Note: the PDK is modified. The flow below ran on IHP SG13G2 with a modified .lib file, in which the cells' delays, pin capacitances and power were randomly rescaled. The results are therefore not those of the original IHP SG13G2. The other PDK files (.lef, .gds, wire RC) are unchanged.

File: src/rtl/rect_plot_engine.sv
// -----------------------------------------------------------------------------
// rect_plot_engine
//
// Pixel-writer FSM that sits in front of the vga_adapter plot port. A start
// request latches a rectangle (or the whole screen in CLEAR mode), clips it
// against the visible area and then emits one pixel per clock in row-major
// order (x fastest). Busy covers the whole operation; done pulses for one
// cycle after the last pixel or after an abort.
//
// Ports
//   clock         system clock
//   reset         synchronous, active-low
//   start         request, sampled only in IDLE
//   mode          0 = RECT, 1 = CLEAR (sampled with start)
//   x0, y0        rectangle origin
//   w, h          rectangle size in pixels
//   colour_in     RECT colour
//   clear_colour  CLEAR colour
//   abort         terminates the running operation
//   x, y, colour  pixel to the vga_adapter (valid while plot = 1)
//   plot          write strobe
//   busy          operation in progress
//   done          one-cycle completion pulse
// -----------------------------------------------------------------------------
module rect_plot_engine #(
    parameter int X_W      = 8,
    parameter int Y_W      = 7,
    parameter int C_W      = 3,
    parameter int SCREEN_W = 160,
    parameter int SCREEN_H = 120
) (
    input  logic           clock,
    input  logic           reset,
    input  logic           start,
    input  logic           mode,
    input  logic [X_W-1:0] x0,
    input  logic [Y_W-1:0] y0,
    input  logic [X_W-1:0] w,
    input  logic [Y_W-1:0] h,
    input  logic [C_W-1:0] colour_in,
    input  logic [C_W-1:0] clear_colour,
    input  logic           abort,
    output logic [X_W-1:0] x,
    output logic [Y_W-1:0] y,
    output logic [C_W-1:0] colour,
    output logic           plot,
    output logic           busy,
    output logic           done
);

    // Screen limits carried one bit wider than the coordinates so the
    // clipping subtraction and comparison can never wrap.
    localparam logic [X_W:0] LP_SCREEN_W = (X_W+1)'(SCREEN_W);
    localparam logic [Y_W:0] LP_SCREEN_H = (Y_W+1)'(SCREEN_H);

    typedef enum logic [1:0] {
        S_IDLE = 2'd0,
        S_DRAW = 2'd1,
        S_FIN  = 2'd2
    } state_t;

    // State and latched operation
    state_t         r_state;
    logic [X_W-1:0] r_xs;       // first column of every row
    logic [X_W-1:0] r_xend;     // last column
    logic [Y_W-1:0] r_yend;     // last row
    logic [X_W-1:0] r_cx;       // next pixel to emit
    logic [Y_W-1:0] r_cy;
    logic [C_W-1:0] r_col;
    logic           r_more;     // at least one pixel still to emit

    // Registered outputs
    logic [X_W-1:0] r_x;
    logic [Y_W-1:0] r_y;
    logic [C_W-1:0] r_colour;
    logic           r_plot;
    logic           r_busy;
    logic           r_done;

    // Operand selection and clipping
    logic [X_W:0]   w_src_x0, w_src_w, w_rem_w, w_weff;
    logic [Y_W:0]   w_src_y0, w_src_h, w_rem_h, w_heff;
    logic [C_W-1:0] w_src_col;
    logic [X_W-1:0] w_xend;
    logic [Y_W-1:0] w_yend;
    logic           w_empty;

    // NOTE: every signal driven here gets a value on every path, so no latch is inferred.
    always_comb begin
        w_src_x0  = mode ? '0          : {1'b0, x0};
        w_src_y0  = mode ? '0          : {1'b0, y0};
        w_src_w   = mode ? LP_SCREEN_W : {1'b0, w};
        w_src_h   = mode ? LP_SCREEN_H : {1'b0, h};
        w_src_col = mode ? clear_colour : colour_in;

        w_rem_w = (w_src_x0 >= LP_SCREEN_W) ? '0 : LP_SCREEN_W - w_src_x0;
        w_rem_h = (w_src_y0 >= LP_SCREEN_H) ? '0 : LP_SCREEN_H - w_src_y0;
        w_weff  = (w_src_w < w_rem_w) ? w_src_w : w_rem_w;
        w_heff  = (w_src_h < w_rem_h) ? w_src_h : w_rem_h;
        w_empty = (w_weff == '0) || (w_heff == '0);

        // Only meaningful when the clipped area is non-empty; then the end
        // coordinate is inside the screen and fits the coordinate width.
        w_xend = w_src_x0[X_W-1:0] + w_weff[X_W-1:0] - X_W'(1);
        w_yend = w_src_y0[Y_W-1:0] + w_heff[Y_W-1:0] - Y_W'(1);
    end

    // Next-state and next-output logic
    state_t         w_state_nxt;
    logic [X_W-1:0] w_xs_nxt, w_xend_nxt, w_cx_nxt, w_x_nxt;
    logic [Y_W-1:0] w_yend_nxt, w_cy_nxt, w_y_nxt;
    logic [C_W-1:0] w_col_nxt, w_colour_nxt;
    logic           w_more_nxt, w_plot_nxt;
    logic           w_last;

    always_comb begin
        w_state_nxt  = r_state;
        w_xs_nxt     = r_xs;
        w_xend_nxt   = r_xend;
        w_yend_nxt   = r_yend;
        w_cx_nxt     = r_cx;
        w_cy_nxt     = r_cy;
        w_col_nxt    = r_col;
        w_more_nxt   = r_more;
        w_x_nxt      = r_x;
        w_y_nxt      = r_y;
        w_colour_nxt = r_colour;
        w_plot_nxt   = 1'b0;
        w_last       = (r_cx == r_xend) && (r_cy == r_yend);

        case (r_state)
            S_IDLE: begin
                // abort has no meaning here; start always wins.
                if (start) begin
                    w_xs_nxt    = w_src_x0[X_W-1:0];
                    w_cx_nxt    = w_src_x0[X_W-1:0];
                    w_cy_nxt    = w_src_y0[Y_W-1:0];
                    w_xend_nxt  = w_xend;
                    w_yend_nxt  = w_yend;
                    w_col_nxt   = w_src_col;
                    w_more_nxt  = 1'b1;
                    w_state_nxt = w_empty ? S_FIN : S_DRAW;
                end
            end
            S_DRAW: begin
                if (abort) begin
                    w_state_nxt = S_FIN;
                end else if (r_more) begin
                    w_x_nxt      = r_cx;
                    w_y_nxt      = r_cy;
                    w_colour_nxt = r_col;
                    w_plot_nxt   = 1'b1;
                    if (w_last) begin
                        w_more_nxt = 1'b0;
                    end else if (r_cx == r_xend) begin
                        w_cx_nxt = r_xs;
                        w_cy_nxt = r_cy + Y_W'(1);
                    end else begin
                        w_cx_nxt = r_cx + X_W'(1);
                    end
                end else begin
                    // Last pixel is on the outputs this cycle.
                    w_state_nxt = S_FIN;
                end
            end
            S_FIN: begin
                w_state_nxt = S_IDLE;
            end
            default: begin
                w_state_nxt = S_IDLE;
            end
        endcase
    end

    // NOTE: reset is tested inside the clocked block, which makes it synchronous.
    always_ff @(posedge clock) begin
        if (!reset) begin
            r_state  <= S_IDLE;
            r_xs     <= '0;
            r_xend   <= '0;
            r_yend   <= '0;
            r_cx     <= '0;
            r_cy     <= '0;
            r_col    <= '0;
            r_more   <= 1'b0;
            r_x      <= '0;
            r_y      <= '0;
            r_colour <= '0;
            r_plot   <= 1'b0;
            r_busy   <= 1'b0;
            r_done   <= 1'b0;
        end else begin
            // NOTE: non-blocking assignments so every flop samples pre-edge values.
            r_state  <= w_state_nxt;
            r_xs     <= w_xs_nxt;
            r_xend   <= w_xend_nxt;
            r_yend   <= w_yend_nxt;
            r_cx     <= w_cx_nxt;
            r_cy     <= w_cy_nxt;
            r_col    <= w_col_nxt;
            r_more   <= w_more_nxt;
            r_x      <= w_x_nxt;
            r_y      <= w_y_nxt;
            r_colour <= w_colour_nxt;
            r_plot   <= w_plot_nxt;
            // Status flags follow the state being entered, so they line up
            // with the state they describe.
            r_busy   <= (w_state_nxt == S_DRAW);
            r_done   <= (w_state_nxt == S_FIN);
        end
    end

    assign x      = r_x;
    assign y      = r_y;
    assign colour = r_colour;
    assign plot   = r_plot;
    assign busy   = r_busy;
    assign done   = r_done;

endmodule

File: config.mk
export PLATFORM = ihp-sg13g2
export DESIGN_NAME = rect_plot_engine
export DESIGN_NICKNAME = d
export VERILOG_FILES = /design/src/rtl/rect_plot_engine.sv
export SDC_FILE = /design/constraint.sdc
export NUM_CORES = 1
export LEC_CHECK = 0
export BUFFER_PORTS_ARGS = -buffer_cell sg13g2_buf_1
export CAP_MARGIN = 40
export CORE_MARGIN = 17
export CORE_UTILIZATION = 45
export CTS_BUF_LIST = sg13g2_buf_8 sg13g2_buf_16
export DETAILED_ROUTE_END_ITERATION = 8
export GPL_ROUTABILITY_DRIVEN = 0
export GPL_TIMING_DRIVEN = 1
export LIB_FILES = /design/modified/sg13g2_stdcell_typ_1p20V_25C.lib
export MAX_ROUTING_LAYER = Metal4
export PLACE_DENSITY_LB_ADDON = 0.12
export SYNTH_ARGS = -nofsm -noshare
export SYNTH_HDL_FRONTEND = slang
export SYNTH_SLANG_ARGS = --single-unit
export TNS_END_PERCENT = 30
File: constraint.sdc
create_clock -name clock -period 2.7 [get_ports clock]
set_clock_uncertainty 0.15 [all_clocks]
set_input_delay 0.27 -clock clock [delete_from_list [all_inputs] [get_ports clock]]
set_output_delay 0.27 -clock clock [all_outputs]
set_load 0.05 [all_outputs]
File: ihp-sg13g2_excerpts/config.mk
# From ihp-sg13g2/config.mk (excerpt)
# A value set with ?= is a default, which the design's own settings replace.
export DONT_USE_CELLS += \
sg13g2_lgcp_1 \
sg13g2_sighold \
sg13g2_slgcp_1 \
sg13g2_dfrbp_2
export CORE_MARGIN ?= 17.5
export PLACE_DENSITY ?= 0.65
export MIN_ROUTING_LAYER    ?= Metal2
export MAX_ROUTING_LAYER    ?= Metal5
File: ihp-sg13g2_excerpts/tech.lef
# From ihp-sg13g2/lef/sg13g2_tech.lef (excerpt)
LAYER Metal1
  TYPE ROUTING ;
  DIRECTION HORIZONTAL ;
  PITCH 0.42 ;
  WIDTH 0.16 ;
END Metal1
LAYER Metal2
  TYPE ROUTING ;
  DIRECTION VERTICAL ;
  PITCH 0.48 ;
  WIDTH 0.20 ;
END Metal2
LAYER Metal3
  TYPE ROUTING ;
  DIRECTION HORIZONTAL ;
  PITCH 0.42 ;
  WIDTH 0.20 ;
END Metal3
LAYER Metal4
  TYPE ROUTING ;
  DIRECTION VERTICAL ;
  PITCH 0.48 ;
  WIDTH 0.20 ;
END Metal4
LAYER Metal5
  TYPE ROUTING ;
  DIRECTION HORIZONTAL ;
  PITCH 0.42 ;
  WIDTH 0.20 ;
END Metal5
# From ihp-sg13g2/lef/sg13g2_stdcell.lef (excerpt)
SITE CoreSite
  CLASS CORE ;
  SIZE 0.48 BY 3.78 ;
END CoreSite
File: ihp-sg13g2_excerpts/setRC.tcl
# From ihp-sg13g2/setRC.tcl (excerpt)
# Resistance in kohm and capacitance in pF, per um of wire. Final timing uses extracted values instead.
set_layer_rc -layer Metal2 -resistance 2.53519E-03 -capacitance 1.69121E-04
set_layer_rc -layer Metal3 -resistance 1.54329E-03 -capacitance 1.82832E-04
set_layer_rc -layer Metal4 -resistance 6.31424E-04 -capacitance 1.66454E-04
set_layer_rc -layer Metal5 -resistance 6.84051E-04 -capacitance 8.57431E-05
set_wire_rc -signal -resistance 2.07259E-03 -capacitance 1.73072E-04
set_wire_rc -clock -resistance 2.48603E-03 -capacitance 1.44812E-04
File: ihp-sg13g2_excerpts/modified/cells.lib
/* modified .lib (not the original values) */
/* Excerpt of the modified library that the flow read. It holds, for a selection of cell families,
   the type with the most instances after synthesis of run 1. Some cells of the worst setup path
   after synthesis of run 1 are included. Some of that path's arcs have their delay table, with only
   the index points near the path's slews and loads. Where several tables fit an arc's edges, the
   slowest sets its delay; tables that set no delay on this path are left out. The other tables are
   samples, cut to their first index points. Everything else is left out. */
/* /design/modified/sg13g2_stdcell_typ_1p20V_25C.lib (modified) */
library (sg13g2_stdcell_typ_1p20V_25C) {
  delay_model : table_lookup;
  capacitive_load_unit (1,pf);
  leakage_power_unit : "1pW";
  time_unit : "1ns";
  voltage_unit : "1V";
  nom_voltage : 1.2;
  power_lut_template (POWER_7x7ds1) {
    variable_1 : input_transition_time;
    variable_2 : total_output_net_capacitance;
  }
  lu_table_template (TIMING_DELAY_7x7ds1) {
    variable_1 : input_net_transition;
    variable_2 : total_output_net_capacitance;
  }
  power_lut_template (passive_POWER_7x1ds1) {
    variable_1 : input_transition_time;
  }
  cell (sg13g2_a21o_1) {
    area : 12.7008;
    pin (X) {
      direction : "output";
      function : "((A1*A2)+B1)";
      max_capacitance : 0.3;
      timing () {
        related_pin : "A2";
        timing_sense : positive_unate;
        timing_type : combinational;
        when : "!B1";
        cell_fall (TIMING_DELAY_7x7ds1) {
          index_1 ("0.0186, 0.0966");
          index_2 ("0.001, 0.0234");
          values ( \
            "0.10357, 0.169984", \
            "0.135758, 0.20285" \
          );
        }
      }
    }
    pin (A1) {
      direction : "input";
      capacitance : 0.00263605;
    }
    pin (A2) {
      direction : "input";
      capacitance : 0.00272312;
    }
    pin (B1) {
      direction : "input";
      capacitance : 0.00255268;
    }
  }
  cell (sg13g2_a21oi_1) {
    area : 9.072;
    cell_leakage_power : 149.965;
    pin (Y) {
      direction : "output";
      function : "!((A1*A2)+B1)";
      max_capacitance : 0.3;
      internal_power () {
        related_pin : "B1";
        rise_power (POWER_7x7ds1) {
          index_1 ("0.0186, 0.0966");
          index_2 ("0.001, 0.0234, 0.039");
          values ( \
            "0.00282212, 0.00338519, 0.00333325", \
            "0.00274732, 0.00307201, 0.00313245" \
          );
        }
      }
    }
    pin (A1) {
      direction : "input";
      capacitance : 0.0029235;
    }
    pin (A2) {
      direction : "input";
      capacitance : 0.00295801;
    }
    pin (B1) {
      direction : "input";
      capacitance : 0.00279194;
    }
  }
  cell (sg13g2_a221oi_1) {
    area : 14.5152;
    pin (Y) {
      direction : "output";
      function : "!((A1*A2)+(B1*B2)+C1)";
      max_capacitance : 0.3;
      timing () {
        related_pin : "B1";
        timing_sense : negative_unate;
        timing_type : combinational;
        when : "(A1 * !A2 * B2 * !C1)";
        cell_rise (TIMING_DELAY_7x7ds1) {
          index_1 ("0.0186, 0.0966");
          index_2 ("0.001, 0.0234");
          values ( \
            "0.0982987, 0.305119", \
            "0.125768, 0.335729" \
          );
        }
      }
    }
    pin (A1) {
      direction : "input";
      capacitance : 0.00287755;
    }
    pin (A2) {
      direction : "input";
      capacitance : 0.0029124;
    }
    pin (B1) {
      direction : "input";
      capacitance : 0.00283679;
    }
    pin (B2) {
      direction : "input";
      capacitance : 0.00292997;
    }
    pin (C1) {
      direction : "input";
      capacitance : 0.00277022;
    }
  }
  cell (sg13g2_and2_1) {
    area : 9.072;
    cell_leakage_power : 322.007;
    pin (X) {
      direction : "output";
      function : "(A*B)";
      max_capacitance : 0.3;
      timing () {
        related_pin : "A";
        timing_sense : positive_unate;
        timing_type : combinational;
        cell_rise (TIMING_DELAY_7x7ds1) {
          index_1 ("0.0186, 0.0966, 0.174");
          index_2 ("0.001, 0.0234, 0.039");
          values ( \
            "0.0556899, 0.113469, 0.150179", \
            "0.0827292, 0.141326, 0.177972", \
            "0.100473, 0.159764, 0.1966" \
          );
        }
      }
    }
    pin (A) {
      direction : "input";
      capacitance : 0.00266969;
    }
    pin (B) {
      direction : "input";
      capacitance : 0.00266293;
    }
  }
  cell (sg13g2_buf_1) {
    area : 7.2576;
    cell_leakage_power : 244.904;
    pin (X) {
      direction : "output";
      function : "A";
      max_capacitance : 0.3;
    }
    pin (A) {
      direction : "input";
      capacitance : 0.00230866;
    }
  }
  cell (sg13g2_buf_4) {
    area : 14.5152;
    pin (X) {
      direction : "output";
      function : "A";
      max_capacitance : 1.2;
      timing () {
        related_pin : "A";
        timing_sense : positive_unate;
        timing_type : combinational;
        cell_rise (TIMING_DELAY_7x7ds1) {
          index_1 ("0.0186, 0.0966");
          index_2 ("0.001, 0.0936");
          values ( \
            "0.0644851, 0.13329", \
            "0.102431, 0.172312" \
          );
        }
      }
    }
    pin (A) {
      direction : "input";
      capacitance : 0.00377619;
    }
  }
  cell (sg13g2_dfrbpq_1) {
    area : 48.9888;
    cell_leakage_power : 581.988;
    pin (Q) {
      direction : "output";
      function : "IQ";
      max_capacitance : 0.3;
      timing () {
        related_pin : "CLK";
        timing_sense : non_unate;
        timing_type : rising_edge;
        cell_rise (TIMING_DELAY_7x7ds1) {
          index_1 ("0.0186, 0.0966, 0.174");
          index_2 ("0.001, 0.0234, 0.039");
          values ( \
            "0.15006, 0.212694, 0.254277", \
            "0.186128, 0.249314, 0.291009", \
            "0.21077, 0.27384, 0.315524" \
          );
        }
      }
    }
    pin (CLK) {
      direction : "input";
      capacitance : 0.0025758;
      internal_power () {
        rise_power (passive_POWER_7x1ds1) {
          index_1 ("0.0186, 0.0966, 0.174");
          values ( \
            "0.0141399, 0.0136454, 0.0136792" \
          );
        }
      }
    }
    pin (D) {
      direction : "input";
      capacitance : 0.00132025;
    }
    pin (RESET_B) {
      direction : "input";
      capacitance : 0.00473059;
    }
    ff (IQ,IQN) {
      clear : "RESET_B'";
      clocked_on : "CLK";
      next_state : "D";
    }
  }
  cell (sg13g2_inv_1) {
    area : 5.4432;
    cell_leakage_power : 110.256;
    pin (Y) {
      direction : "output";
      function : "!(A)";
      max_capacitance : 0.3;
      timing () {
        related_pin : "A";
        timing_sense : negative_unate;
        timing_type : combinational;
        cell_rise (TIMING_DELAY_7x7ds1) {
          index_1 ("0.0186, 0.0966, 0.174");
          index_2 ("0.001, 0.0234, 0.039");
          values ( \
            "0.0232381, 0.0959335, 0.144795", \
            "0.0450117, 0.143938, 0.194746", \
            "0.055889, 0.181964, 0.238698" \
          );
        }
      }
    }
    pin (A) {
      direction : "input";
      capacitance : 0.00335492;
    }
  }
  cell (sg13g2_mux2_1) {
    area : 18.144;
    cell_leakage_power : 465.581;
    pin (X) {
      direction : "output";
      function : "(!S*A0)+(S*A1)";
      max_capacitance : 0.3;
    }
    pin (A0) {
      direction : "input";
      capacitance : 0.00286397;
    }
    pin (A1) {
      direction : "input";
      capacitance : 0.00297115;
    }
    pin (S) {
      direction : "input";
      capacitance : 0.00520182;
    }
  }
  cell (sg13g2_mux2_2) {
    area : 19.9584;
    pin (X) {
      direction : "output";
      function : "(!S*A0)+(S*A1)";
      max_capacitance : 0.6;
      timing () {
        related_pin : "S";
        timing_sense : negative_unate;
        timing_type : combinational;
        when : "(A0 * !A1)";
        cell_fall (TIMING_DELAY_7x7ds1) {
          index_1 ("0.174, 0.3294");
          index_2 ("0.001, 0.0468");
          values ( \
            "0.240379, 0.328469", \
            "0.274698, 0.362739" \
          );
        }
      }
    }
    pin (A0) {
      direction : "input";
      capacitance : 0.00285524;
    }
    pin (A1) {
      direction : "input";
      capacitance : 0.00296153;
    }
    pin (S) {
      direction : "input";
      capacitance : 0.00519345;
    }
  }
  cell (sg13g2_nand2_1) {
    area : 7.2576;
    cell_leakage_power : 173.053;
    pin (Y) {
      direction : "output";
      function : "!(A*B)";
      max_capacitance : 0.3;
      timing () {
        related_pin : "A";
        timing_sense : negative_unate;
        timing_type : combinational;
        cell_rise (TIMING_DELAY_7x7ds1) {
          index_1 ("0.0186, 0.0966, 0.174");
          index_2 ("0.001, 0.0234");
          values ( \
            "0.0209006, 0.0799115", \
            "0.0402092, 0.119152", \
            "0.049845, 0.150243" \
          );
        }
      }
    }
    pin (A) {
      direction : "input";
      capacitance : 0.00320338;
    }
    pin (B) {
      direction : "input";
      capacitance : 0.00330571;
    }
  }
  cell (sg13g2_nor2_1) {
    area : 7.2576;
    cell_leakage_power : 165.018;
    pin (Y) {
      direction : "output";
      function : "!(A+B)";
      max_capacitance : 0.3;
    }
    pin (A) {
      direction : "input";
      capacitance : 0.00322312;
    }
    pin (B) {
      direction : "input";
      capacitance : 0.0030942;
    }
  }
  cell (sg13g2_nor4_2) {
    area : 21.7728;
    pin (Y) {
      direction : "output";
      function : "!(A+B+C+D)";
      max_capacitance : 0.6;
      timing () {
        related_pin : "A";
        timing_sense : negative_unate;
        timing_type : combinational;
        cell_rise (TIMING_DELAY_7x7ds1) {
          index_1 ("0.0186, 0.0966");
          index_2 ("0.001, 0.0468, 0.078");
          values ( \
            "0.083403, 0.289585, 0.42787", \
            "0.102495, 0.30909, 0.447871" \
          );
        }
      }
    }
    pin (A) {
      direction : "input";
      capacitance : 0.00610441;
    }
    pin (B) {
      direction : "input";
      capacitance : 0.00606019;
    }
    pin (C) {
      direction : "input";
      capacitance : 0.00601238;
    }
    pin (D) {
      direction : "input";
      capacitance : 0.00586601;
    }
  }
  cell (sg13g2_o21ai_1) {
    area : 9.072;
    cell_leakage_power : 176.03;
    pin (Y) {
      direction : "output";
      function : "!((A1+A2)*B1)";
      max_capacitance : 0.3;
      timing () {
        related_pin : "A1";
        timing_sense : negative_unate;
        timing_type : combinational;
        cell_rise (TIMING_DELAY_7x7ds1) {
          index_1 ("0.0186, 0.0966, 0.174");
          index_2 ("0.001, 0.0234, 0.039");
          values ( \
            "0.0481259, 0.161011, 0.238308", \
            "0.0686508, 0.184343, 0.261844", \
            "0.0819965, 0.204311, 0.282095" \
          );
        }
      }
      internal_power () {
        related_pin : "B1";
        rise_power (POWER_7x7ds1) {
          index_1 ("0.0186, 0.0966, 0.174");
          index_2 ("0.001, 0.0234, 0.039");
          values ( \
            "0.00201958, 0.00263202, 0.00262293", \
            "0.00183669, 0.00235055, 0.00239703", \
            "0.00201351, 0.00217805, 0.00234066" \
          );
        }
      }
    }
    pin (A1) {
      direction : "input";
      capacitance : 0.00306811;
    }
    pin (A2) {
      direction : "input";
      capacitance : 0.00303995;
    }
    pin (B1) {
      direction : "input";
      capacitance : 0.00292076;
    }
  }
  cell (sg13g2_or2_1) {
    area : 9.072;
    cell_leakage_power : 189.577;
    pin (X) {
      direction : "output";
      function : "(A+B)";
      max_capacitance : 0.3;
    }
    pin (A) {
      direction : "input";
      capacitance : 0.00323406;
    }
    pin (B) {
      direction : "input";
      capacitance : 0.00300923;
    }
  }
  cell (sg13g2_or4_1) {
    area : 14.5152;
    pin (X) {
      direction : "output";
      function : "(A+B+C+D)";
      max_capacitance : 0.3;
      timing () {
        related_pin : "D";
        timing_sense : positive_unate;
        timing_type : combinational;
        cell_fall (TIMING_DELAY_7x7ds1) {
          index_1 ("0.0186, 0.0966, 0.174");
          index_2 ("0.001, 0.0234, 0.039");
          values ( \
            "0.140717, 0.227439, 0.269335", \
            "0.166576, 0.253652, 0.295168", \
            "0.190548, 0.278023, 0.319844" \
          );
        }
      }
    }
    pin (A) {
      direction : "input";
      capacitance : 0.00339008;
    }
    pin (B) {
      direction : "input";
      capacitance : 0.00327127;
    }
    pin (C) {
      direction : "input";
      capacitance : 0.00322835;
    }
    pin (D) {
      direction : "input";
      capacitance : 0.0031208;
    }
  }
  cell (sg13g2_tiehi) {
    area : 7.2576;
    cell_leakage_power : 145.165;
    pin (L_HI) {
      direction : "output";
      function : "1";
    }
  }
  cell (sg13g2_xnor2_1) {
    area : 14.5152;
    cell_leakage_power : 225.93;
    pin (Y) {
      direction : "output";
      function : "!(A^B)";
      max_capacitance : 0.3;
      timing () {
        related_pin : "A";
        timing_sense : non_unate;
        timing_type : combinational;
        cell_rise (TIMING_DELAY_7x7ds1) {
          index_1 ("0.0186, 0.0966");
          index_2 ("0.001, 0.0234, 0.039");
          values ( \
            "0.0625555, 0.214377, 0.317799", \
            "0.0942285, 0.25137, 0.355211" \
          );
        }
      }
    }
    pin (A) {
      direction : "input";
      capacitance : 0.00607153;
    }
    pin (B) {
      direction : "input";
      capacitance : 0.00549537;
    }
  }
}
The following results are with the modified .lib, not the original.
# Word-level counts from Yosys, hierarchy flattened

Index checks and enable logic that the tools add are counted.

Shift operators: 0
Reductions and logical operators: 12
Div/mod/pow operators: 0
Magnitude comparators: 4
Add/subtract/negate cells: 8
Multiply operators: 0
Equal/unequal tests: 10
Muxes and demuxes: 32
Bitwise operators: 3

Operator list:

| cell                                                      | count |
|---|---|
| two-way mux 8 bit                                         | 9 |
| two-way mux 7 bit                                         | 7 |
| two-way mux 9 bit                                         | 2 |
| one-hot mux 8 bit (2 select lines)                        | 1 |
| one-hot mux 7 bit (2 select lines)                        | 1 |
| inequality test 2 bit (second input constant)             | 5 |
| zero test 9 bit                                           | 1 |
| less-than comparator 8 x 9 -> 1 bit                       | 1 |
| subtractor 8 x 8 -> 9 bit (first input constant)          | 1 |
| adder 8 x 1 -> 8 bit (second input constant)              | 1 |
| adder 8 bit                                               | 1 |
| == test 8 bit                                             | 1 |
| greater-or-equal comparator 8 bit (second input constant) | 1 |
| zero test 8 bit                                           | 1 |
| less-than comparator 7 x 8 -> 1 bit                       | 1 |
| two-way mux 2 bit                                         | 4 |
| subtractor 7 x 7 -> 8 bit (first input constant)          | 1 |
| subtractor 8 x 1 -> 8 bit (second input constant)         | 1 |
| adder 7 x 1 -> 7 bit (second input constant)              | 1 |
| adder 7 bit                                               | 1 |
| == test 7 bit                                             | 1 |
| greater-or-equal comparator 7 bit (second input constant) | 1 |
| subtractor 7 x 1 -> 7 bit (second input constant)         | 1 |
| AND reduction 3 bit                                       | 2 |
| 15 further kinds                                          | 22 |

Memories: 0
Bits in writable memories: 0
Flip-flop bits (word level): 65
Bits of input ports: 41
ROM bits: 0
Latch bits: 0

# Depth between registers and ports, before layout

Gate-level depths: netlist of run 1.

Word-level depth: 11
Gate-level depth with buffers: 16

# Worst setup path before layout of run 1

OpenSTA, ideal clock, no wires.

Path kind: in2reg
Start: in x0[3]
End: reg r_xend[7]
Buffers on the path: 2
Path slack: 0.291 ns
Library setup time: 0.112 ns
Stages: 14
Data arrival time: 2.146 ns
Path through: buf_16 nor4_2 mux2_2 a221oi_1 nor4_2 o21ai_1 buf_4 a21oi_1 a221oi_1 a21oi_2 or4_1 a21o_1 a221oi_1 a21o_1

Word-level cells in the longest chain between the ends: 7
Elaborated cells on any way between the ends: 8
Classes of those cells: add/sub (3); order compare (2); mux (3)

Ends and longest elaborated chain:

| what                                                                                  | RTL line | source |
|---|---|---|
| start, declared                                                                       | 36       | `input logic [X_W-1:0] x0,` |
| two-way mux 8 bit *                                                                   | 90       | `w_src_x0 = mode ? '0 : {1'b0, x0};` |
| subtractor 8 x 8 -> 9 bit / greater-or-equal comparator 8 bit (equally long branches) | 96       | `w_rem_w = (w_src_x0 >= LP_SCREEN_W) ? '0 : LP_SCREEN_W - w_src_x0;` |
| two-way mux 9 bit                                                                     | 96       |  |
| less-than comparator 8 x 9 -> 1 bit                                                   | 98       | `w_weff = (w_src_w < w_rem_w) ? w_src_w : w_rem_w;` |
| two-way mux 9 bit                                                                     | 98       |  |
| adder 8 bit *                                                                         | 104      | `w_xend = w_src_x0[X_W-1:0] + w_weff[X_W-1:0] - X_W'(1);` |
| subtractor 8 x 1 -> 8 bit *                                                           | 104      |  |
| end signal, assigned                                                                  | 196      | `r_xend <= w_xend_nxt;` |
| end, declared                                                                         | 65       | `logic [X_W-1:0] r_xend;` |

Mark *: on every way between the ends. The rest lies on a longest branch, timed or not.
A chain may end at the register's enable or synchronous reset.

# Final worst setup path of run 1

Start: in x0[1]
End: reg r_xend[7]

Same word-level chain as after synthesis.

# Cells and area after synthesis of run 1, for the excerpt's cell types

Instances and area:

| cell type                     | count | total area (um^2) |
|---|---|---|
| nor2_1                        | 90    | 653.2 |
| a21oi_1                       | 86    | 780.2 |
| nand2_1                       | 83    | 602.4 |
| o21ai_1                       | 74    | 671.3 |
| dfrbpq_1                      | 63    | 3086.3 |
| buf_1                         | 56    | 406.4 |
| xnor2_1                       | 37    | 537.1 |
| inv_1                         | 23    | 125.2 |
| and2_1                        | 21    | 190.5 |
| a221oi_1                      | 14    | 203.2 |
| a21o_1                        | 13    | 165.1 |
| mux2_1                        | 12    | 217.7 |
| or2_1                         | 12    | 108.9 |
| buf_4                         | 6     | 87.1 |
| mux2_2                        | 3     | 59.9 |
| nor4_2                        | 2     | 43.5 |
| or4_1                         | 2     | 29.0 |
| tiehi                         | 1     | 7.3 |
| types not in the excerpt (25) | 201   | 2294.7 |
| total                         | 799   | 10269.0 |

# Worst setup path after synthesis of run 1, arc by arc

OpenSTA, ideal clock, no wires.

Path kind: in2reg
Arrival at the input port: 0.2700 ns

Arcs:

| cell type | timing arc | edges      | input slew (ns) | fanout | output load (pF) | cell delay (ns) |
|---|---|---|---|---|---|---|
| buf_16    | A->X       | fall->fall | 0.0000          | 8      | 0.0391           | 0.0555 |
| nor4_2    | A->Y       | fall->rise | 0.0206          | 7      | 0.0256           | 0.1948 |
| mux2_2    | S->X       | rise->fall | 0.2038          | 2      | 0.0061           | 0.2568 |
| a221oi_1  | B1->Y      | fall->rise | 0.0464          | 1      | 0.0060           | 0.1549 |
| nor4_2    | B->Y       | rise->fall | 0.1503          | 2      | 0.0062           | 0.0622 |
| o21ai_1   | A1->Y      | fall->rise | 0.0410          | 1      | 0.0039           | 0.0689 |
| buf_4     | A->X       | rise->rise | 0.0574          | 8      | 0.0247           | 0.1011 |
| a21oi_1   | A1->Y      | rise->fall | 0.0392          | 2      | 0.0060           | 0.0713 |
| a221oi_1  | B2->Y      | fall->rise | 0.0600          | 4      | 0.0147           | 0.2522 |
| a21oi_2   | B1->Y      | rise->fall | 0.2576          | 3      | 0.0090           | 0.0807 |
| or4_1     | D->X       | fall->fall | 0.0773          | 2      | 0.0053           | 0.1768 |
| a21o_1    | A2->X      | fall->fall | 0.0495          | 3      | 0.0085           | 0.1387 |
| a221oi_1  | A1->Y      | fall->rise | 0.0453          | 1      | 0.0028           | 0.1363 |
| a21o_1    | A2->X      | rise->rise | 0.1075          | 1      | 0.0013           | 0.1260 |

Data arrival time: 2.1464 ns
Data required time: 2.4377 ns
Path slack: 0.2914 ns

The following results are with the modified .lib, not the original.
==> results of run 1 <==
synthesized netlist by cell type (3+ instances only):
library cell	instances
nor2_1	90
a21oi_1	86
nand2_1	83
o21ai_1	74
dfrbpq_1	63
buf_1	56
xnor2_1	37
nand3_1	32
nor3_1	32
inv_1	23
and2_1	21
xor2_1	21
nor2b_1	17
nand2b_1	16
a221oi_1	14
a22oi_1	14
a21o_1	13
mux2_1	12
nor4_1	12
or2_1	12
and3_1	8
nand4_1	8
or3_1	7
buf_4	6
buf_8	6
buf_2	5
or2_2	4
a21oi_2	3
and4_1	3
mux2_2	3
nand3b_1	3
metal layers:
metal	part of all wire	wire length [microns]	vias up
Metal5	0	0	-
Metal4	0.042	905	0
Metal3	0.45	9810	142
Metal2	0.51	11000	2512
Metal1	-	-	2984
state kept, by name (all words and copies together), names as in the netlist:
name     flops
x            8
colour       3
r_cx         8
r_more       1
r_xend       8
r_yend       7
done         1
r_xs         8
y            7
r_state      1
plot         1
r_col        3
r_cy         7
cell type report:
type | count | area [sq um]
repair buffers | 127 | 924
clock buffers | 17 | 749
flip-flops and latches | 63 | 3090
inverters | 24 | 132
tie cells | 63 | 457
fillers | 1368 | 10600
multi-input cells | 636 | 6270
clock inverters | 1 | 5.44
tightest hold or removal path: cells and delay by family (launching register included):
| family | cells | cell delay [ns] |
|---|---|---|
| and+or+nand+nor | 1 | 0.04 |
| AOI/OAI and AO/OA | 1 | 0.03 |
| DFF | 1 | 0.18 |
how the worst max path moves through the flow:
stage | to | cells past startpoint
5_1_grt | r_xend[7]$_SDFFE_PN0P_ | 14
2_1_floorplan | r_xend[7]$_SDFFE_PN0P_ | 14
6_report | r_xend[7]$_SDFFE_PN0P_ | 14
4_1_cts | r_xend[7]$_SDFFE_PN0P_ | 14
3_3_place_gp | r_xend[7]$_SDFFE_PN0P_ | 14
3_5_place_dp | r_xend[7]$_SDFFE_PN0P_ | 14
cell usage in the layout, fill, tap and decap left out, types with 2 or more instances in the layout:
master,netlist,routed
nand2_1,83,83
a221oi_1,14,14
nand3b_1,3,3
a21oi_2,3,3
nor2b_1,17,17
nand4_1,8,8
a21o_1,13,13
or3_1,7,7
and2_1,21,21
and3_1,8,8
nand2b_1,16,16
a22oi_1,14,14
nor2_1,90,90
nor4_2,2,2
or2_1,12,12
mux2_2,3,3
xnor2_1,37,37
tiehi,1,63
nor3_1,32,32
or4_1,2,2
or2_2,4,4
o21ai_1,74,74
mux2_1,12,12
dfrbpq_1,63,63
buf_1,56,126
nand3_1,32,32
buf_16,2,16
nor4_1,12,12
xor2_1,21,21
and4_1,3,3
a21oi_1,86,86
inv_1,23,24
power groups by stage:
stage | Combinational [mW] | Clock (mW) | Sequential (mW)
after floorplan | 0.584 | 0 | 1.77
after global placement | 0.666 | 0 | 1.78
after detailed placement | 0.681 | 0 | 1.79
after CTS | 0.684 | 1.73 | 1.77
after global routing | 0.760 | 1.77 | 1.78
final | 0.688 | 1.71 | 1.77
logic make-up after synthesis:
| family | after synthesis |
|---|---|
| other cells | 1 |
| flops | 63 |
| buf+inv | 99 |
| simple gates | 358 |
| compound gates | 205 |
| xor+xnor | 58 |
| mux | 15 |
stage by stage:
step	hold slack, ns	util	total power [mW]
floorplan	0.101	-	2.35
global placement	0.115	0.489	2.45
detailed placement	0.117	0.489	2.47
CTS	0.107	0.523	4.19
global route	0.123	0.523	4.32
finish	0.123	0.523	4.18
==> impl_metrics.yaml, run 1 <==
power_and_ir_drop:
  clock_power_share: 0.410
  seqPwrFrac: 0.425
  pwr-share-comb: 0.165
  p_int_mw: 3.44
  irDropWorstVdd_mv: 15.4
  swShare: 0.177
  power.density_nw_per_um2: 359
  leakage_nw: 1640
  switchingPower_uw: 737
run_status:
  violations: "max-fanout violations"
  outcome: "finished, violations left"
synthesis:
  ys.flop_type: "dfrbpq_1"
  synth_compound_area_frac: 0.198
  synthMuxAreaShare: 0.0270
  synthSimpleGateAreaFrac: 0.304
  yosysTopAreaCell: "dfrbpq_1"
  yosys.area.top_type_share: 0.301
  ys_types: 43
  yosys.area_share.xor_xnor: 0.0820
  syn_area_sq_um: 10300
  synth_cells: 799
  synth_area_per_cell_sq_um: 12.9
  synth_comb_area_leader: "simple AND/OR/NAND/NOR gates"
  synth-seq-area-share: 0.301
  netlist_top_cells_area: "dfrbpq_1 30%, a21oi_1 7.6%, o21ai_1 6.5%"
  synth_warnings: 1
  ys_seq_elements: 63
setup_path:
  r2r_end: "r_cy[0]$_SDFFE_PN0P_"
  slowest_stage: "o21ai_1"
  crit_path_end_kind: "flip-flop"
  crit_chain: "buf_1 > nor4_2 > buf_1 > mux2_2 > a22oi_1 > nand2_1 > o21ai_1 > a22oi_1 > a221oi_1 > a21oi_2 > or4_1 > a21o_1 > a221oi_1 > a21o_1"
  crit_type: "in -> reg"
  worst-path-buf-inv: 2
  r2r-start: "r_cx[0]$_SDFFE_PN0P_"
  cp.arrival_ns: 2.52
  regToRegSetupSlack_ns: 0.99
  reg2reg_depth: 9
  cp.required_ns: 2.70
  cpPeakStageDelay_ns: 0.24
  path_delay_family: "compound AO/OA/AOI/OAI gates"
  critPathLaunchType: "primary input"
  setup.worst_path.start: "x0[1]"
  path_max_fanout: 8
global_routing:
  antenna_found_initial: 0
  gr-usage-metal3: 0.138
  grt_max_degree: 17
  grt_busiest_layer: "Metal2"
  metal2_usage: 0.215
  grtUsagemetal4: 0.00222
  overflow: 0
  grt_pass1_wl_microns: 35200
  gr-usage-all-layers: 0.120
  grt_pass1_vias: 5776
sta:
  hold_viol_final: 0
  fin_crit_ns: 2.52
  finalCritPeriodShare: 0.934
  fmax_mhz: 397
  setup_tns_ns: 0
  grt_setup_unrepaired: "no"
  maxSlewHeadroom: 0.857
  worst_pin_slew_ns: 0.357
  setup_viol: 0
  finalMaxSlewViolations: 0
  drv_fanout: 1
  setup_ws_ns: 0.179
clocking:
  cts_setup_buffers: 0
  clock-root-buffer: "buf_8"
  tritoncts: "done"
  clock-sinks: 63
  cts_buffer_depth: 2
  ctsHoldBuffers: 0
  path_clk_slew_ns: 0.02
  numCtsBuffers: 17
  insertion_delay_ns: 0.27
  h-tree-depth: 4
  cts_resized: 0
placed_design:
  numPortBuffers: 61
  dpl_cell_area_sq_um: 10900
  dp_hpwl_microns: 17700
  post-place-cells: 913
  preCtsSetupSlack_ns: -0.0273
finish:
  stdcell_count: 931
  drive_gt1_frac: 0.0408
  syn_to_final_growth_pct: 13.2
  antennaDiodeCount: 0
  nets: 973
  post-route-cell-area_sq_um: 11600
detailed_routing:
  avgViaCountPerCell: 6.06
  drt_iter0_markers: 398
  wl_per_cell_microns: 23.4
  vias: 5638
  wl_microns: 21800
  post-route-drc-count: 0
  drt-pass1-iter-count: 4
  ant_nets: 0
floorplanning:
  row_count: 39
  die_h_microns: 185
  core_area_sq_um: 22200
  initial_core_util: 0.462
  boundaryPins: 62
  dieArea_sq_um: 34200
  die_w_microns: 185
  n_tap_cell: 0
hold_path:
  hp-class: "reg -> reg"
  min_from: "r_xend[5]$_SDFFE_PN0P_"
  hold_end: "r_xend[5]$_SDFFE_PN0P_"
  hold_depth: 2
job:
  maxCapViolations: 0
(Power assumes the default switching activity.)
==> inputs of run 2 (changes only) <==
--- a/config.mk
+++ b/config.mk
@@ -15,7 +15,6 @@
 export GPL_TIMING_DRIVEN = 1
 export LIB_FILES = /design/modified/sg13g2_stdcell_typ_1p20V_25C.lib
 export MAX_ROUTING_LAYER = Metal4
-export PLACE_DENSITY_LB_ADDON = 0.12
 export SYNTH_ARGS = -nofsm -noshare
 export SYNTH_HDL_FRONTEND = slang
 export SYNTH_SLANG_ARGS = --single-unit
The following results are with the modified .lib, not the original.
==> run 2 against run 1 <==
Compared with the run above:
- the flow still finishes with violations (max-fanout violations)
- register-to-register slack got worse by 0.12 ns
- clock power barely moved
- first-iteration DRC count down 38%
- sequential cell count stayed put
- combinational power is 1% lower
- largest cell class unchanged
==> impl_metrics.yaml, run 2 (synthesis results as in run 1) <==
sta:
  worst_pin_slew_ns: 0.296
  setup_tns_ns: 0
  fmax_mhz: 409
  grt_setup_unrepaired: "no"
  drv_fanout: 1
  hold_viol_final: 0
  setup_viol: 0
  maxSlewHeadroom: 0.882
  finalMaxSlewViolations: 0
  finalCritPeriodShare: 0.905
  setup_ws_ns: 0.258
  fin_crit_ns: 2.44
clocking:
  clock-sinks: 63
  ctsHoldBuffers: 0
  insertion_delay_ns: 0.26
  cts_setup_buffers: 0
  h-tree-depth: 4
  path_clk_slew_ns: 0.02
  tritoncts: "done"
  cts_buffer_depth: 2
  cts_resized: 0
  numCtsBuffers: 17
  clock-root-buffer: "buf_8"
setup_path:
  cp.arrival_ns: 2.44
  crit_type: "in -> reg"
  path_max_fanout: 8
  r2r_end: "r_cy[0]$_SDFFE_PN0P_"
  crit_path_end_kind: "flip-flop"
  reg2reg_depth: 10
  regToRegSetupSlack_ns: 0.87
  critPathLaunchType: "primary input"
  cp.required_ns: 2.70
  r2r-start: "r_cx[0]$_SDFFE_PN0P_"
placed_design:
  dpl_cell_area_sq_um: 10900
  preCtsSetupSlack_ns: 0.0473
  post-place-cells: 913
  numPortBuffers: 61
  dp_hpwl_microns: 16600
global_routing:
  antenna_found_initial: 0
  grt_pass1_wl_microns: 33800
  grt_max_degree: 17
  grt_pass1_vias: 5699
  gr-usage-all-layers: 0.115
  overflow: 0
detailed_routing:
  post-route-drc-count: 0
  avgViaCountPerCell: 5.93
  drt-pass1-iter-count: 4
  metal4_length_microns: 493
  drt_iter0_markers: 248
  wl_microns: 20600
  vias: 5523
  drt-metal2-wl_microns: 10200
  routed-wl-metal3_microns: 9900
  ant_nets: 0
  wl_per_cell_microns: 22.1
finish:
  syn_to_final_growth_pct: 13.3
  post-route-cell-area_sq_um: 11600
  antennaDiodeCount: 0
  mostFrequentLayoutCells: "124 x buf_1, 90 x nor2_1, 86 x a21oi_1"
  drive_gt1_frac: 0.0430
  fillers: 1383
  nets: 973
  final_common_cell: "buf_1"
  stdcell_count: 931
floorplanning:
  boundaryPins: 62
  die_w_microns: 185
  n_tap_cell: 0
  row_count: 39
  core_area_sq_um: 22200
  die_h_microns: 185
  initial_core_util: 0.462
  dieArea_sq_um: 34200
power_and_ir_drop:
  power.density_nw_per_um2: 358
  leakage_nw: 1630
  irDropWorstVdd_mv: 8.19
  power.total_mw: 4.16
run_status:
  outcome: "finished, violations left"
  violations: "max-fanout violations"
hold_path:
  min_from: "r_xend[4]$_SDFFE_PN0P_"
  hold_end: "r_xend[4]$_SDFFE_PN0P_"
  hp-class: "reg -> reg"
  hold_depth: 2
job:
  maxCapViolations: 0
[run 2: cell count changes in the layout (fill, tap and decap cells not counted)]
cell / previous run / this run
buf_1: 126 / 124
buf_2: 1 / 3
[run 2: where the power goes]
group	internal, mW	switching, mW
logic	0.323	0.358
clock network	1.39	0.322
registers	1.73	0.0433
total	3.44	0.724
[run 2: worst max-delay path by stage]
stage           from                endpoint
3_3_place_gp   x0[2]  r_xend[7]$_SDFFE_PN0P_
3_5_place_dp   x0[2]  r_xend[7]$_SDFFE_PN0P_
2_1_floorplan  x0[3]  r_xend[7]$_SDFFE_PN0P_
6_report       x0[2]  r_xend[7]$_SDFFE_PN0P_
4_1_cts        x0[2]  r_xend[7]$_SDFFE_PN0P_
5_1_grt        x0[2]  r_xend[7]$_SDFFE_PN0P_
[run 2: per-stage QoR]
stage / utilization / hold WS, ns
floorplan: - / 0.101
global placement: 0.489 / 0.113
detailed placement: 0.489 / 0.117
CTS: 0.523 / 0.111
global route: 0.523 / 0.110
finish: 0.523 / 0.120
[run 2: cell type report]
type / instances / area [sq um] / area share
clock inverter: 1 / 5.44 / 0.000468
timing repair buffer: 127 / 927 / 0.0797
tie: 63 / 457 / 0.0393
clock buffer: 17 / 749 / 0.0644
multi-input combinational: 636 / 6270 / 0.539
sequential: 63 / 3090 / 0.265
inverter: 24 / 132 / 0.0114
[run 2: per-layer routing]
layer / global-route usage / up-vias / part of all wire
Metal5: - / - / 0
Metal4: 0 / 0 / 0.024
Metal3: 0.140 / 86 / 0.48
Metal2: 0.199 / 2458 / 0.50
Metal1: - / 2979 / -
[run 2: worst max-delay path, cell delays in order]
cell and delay, ns:
buf_1 0.11, nor4_2 0.15, buf_1 0.16, mux2_2 0.23
a22oi_1 0.09, nand2_1 0.07, o21ai_1 0.21, a22oi_1 0.22
a21oi_1 0.18, nor2_1 0.10, or4_1 0.22, a21o_1 0.15
a221oi_1 0.15, a21o_1 0.13
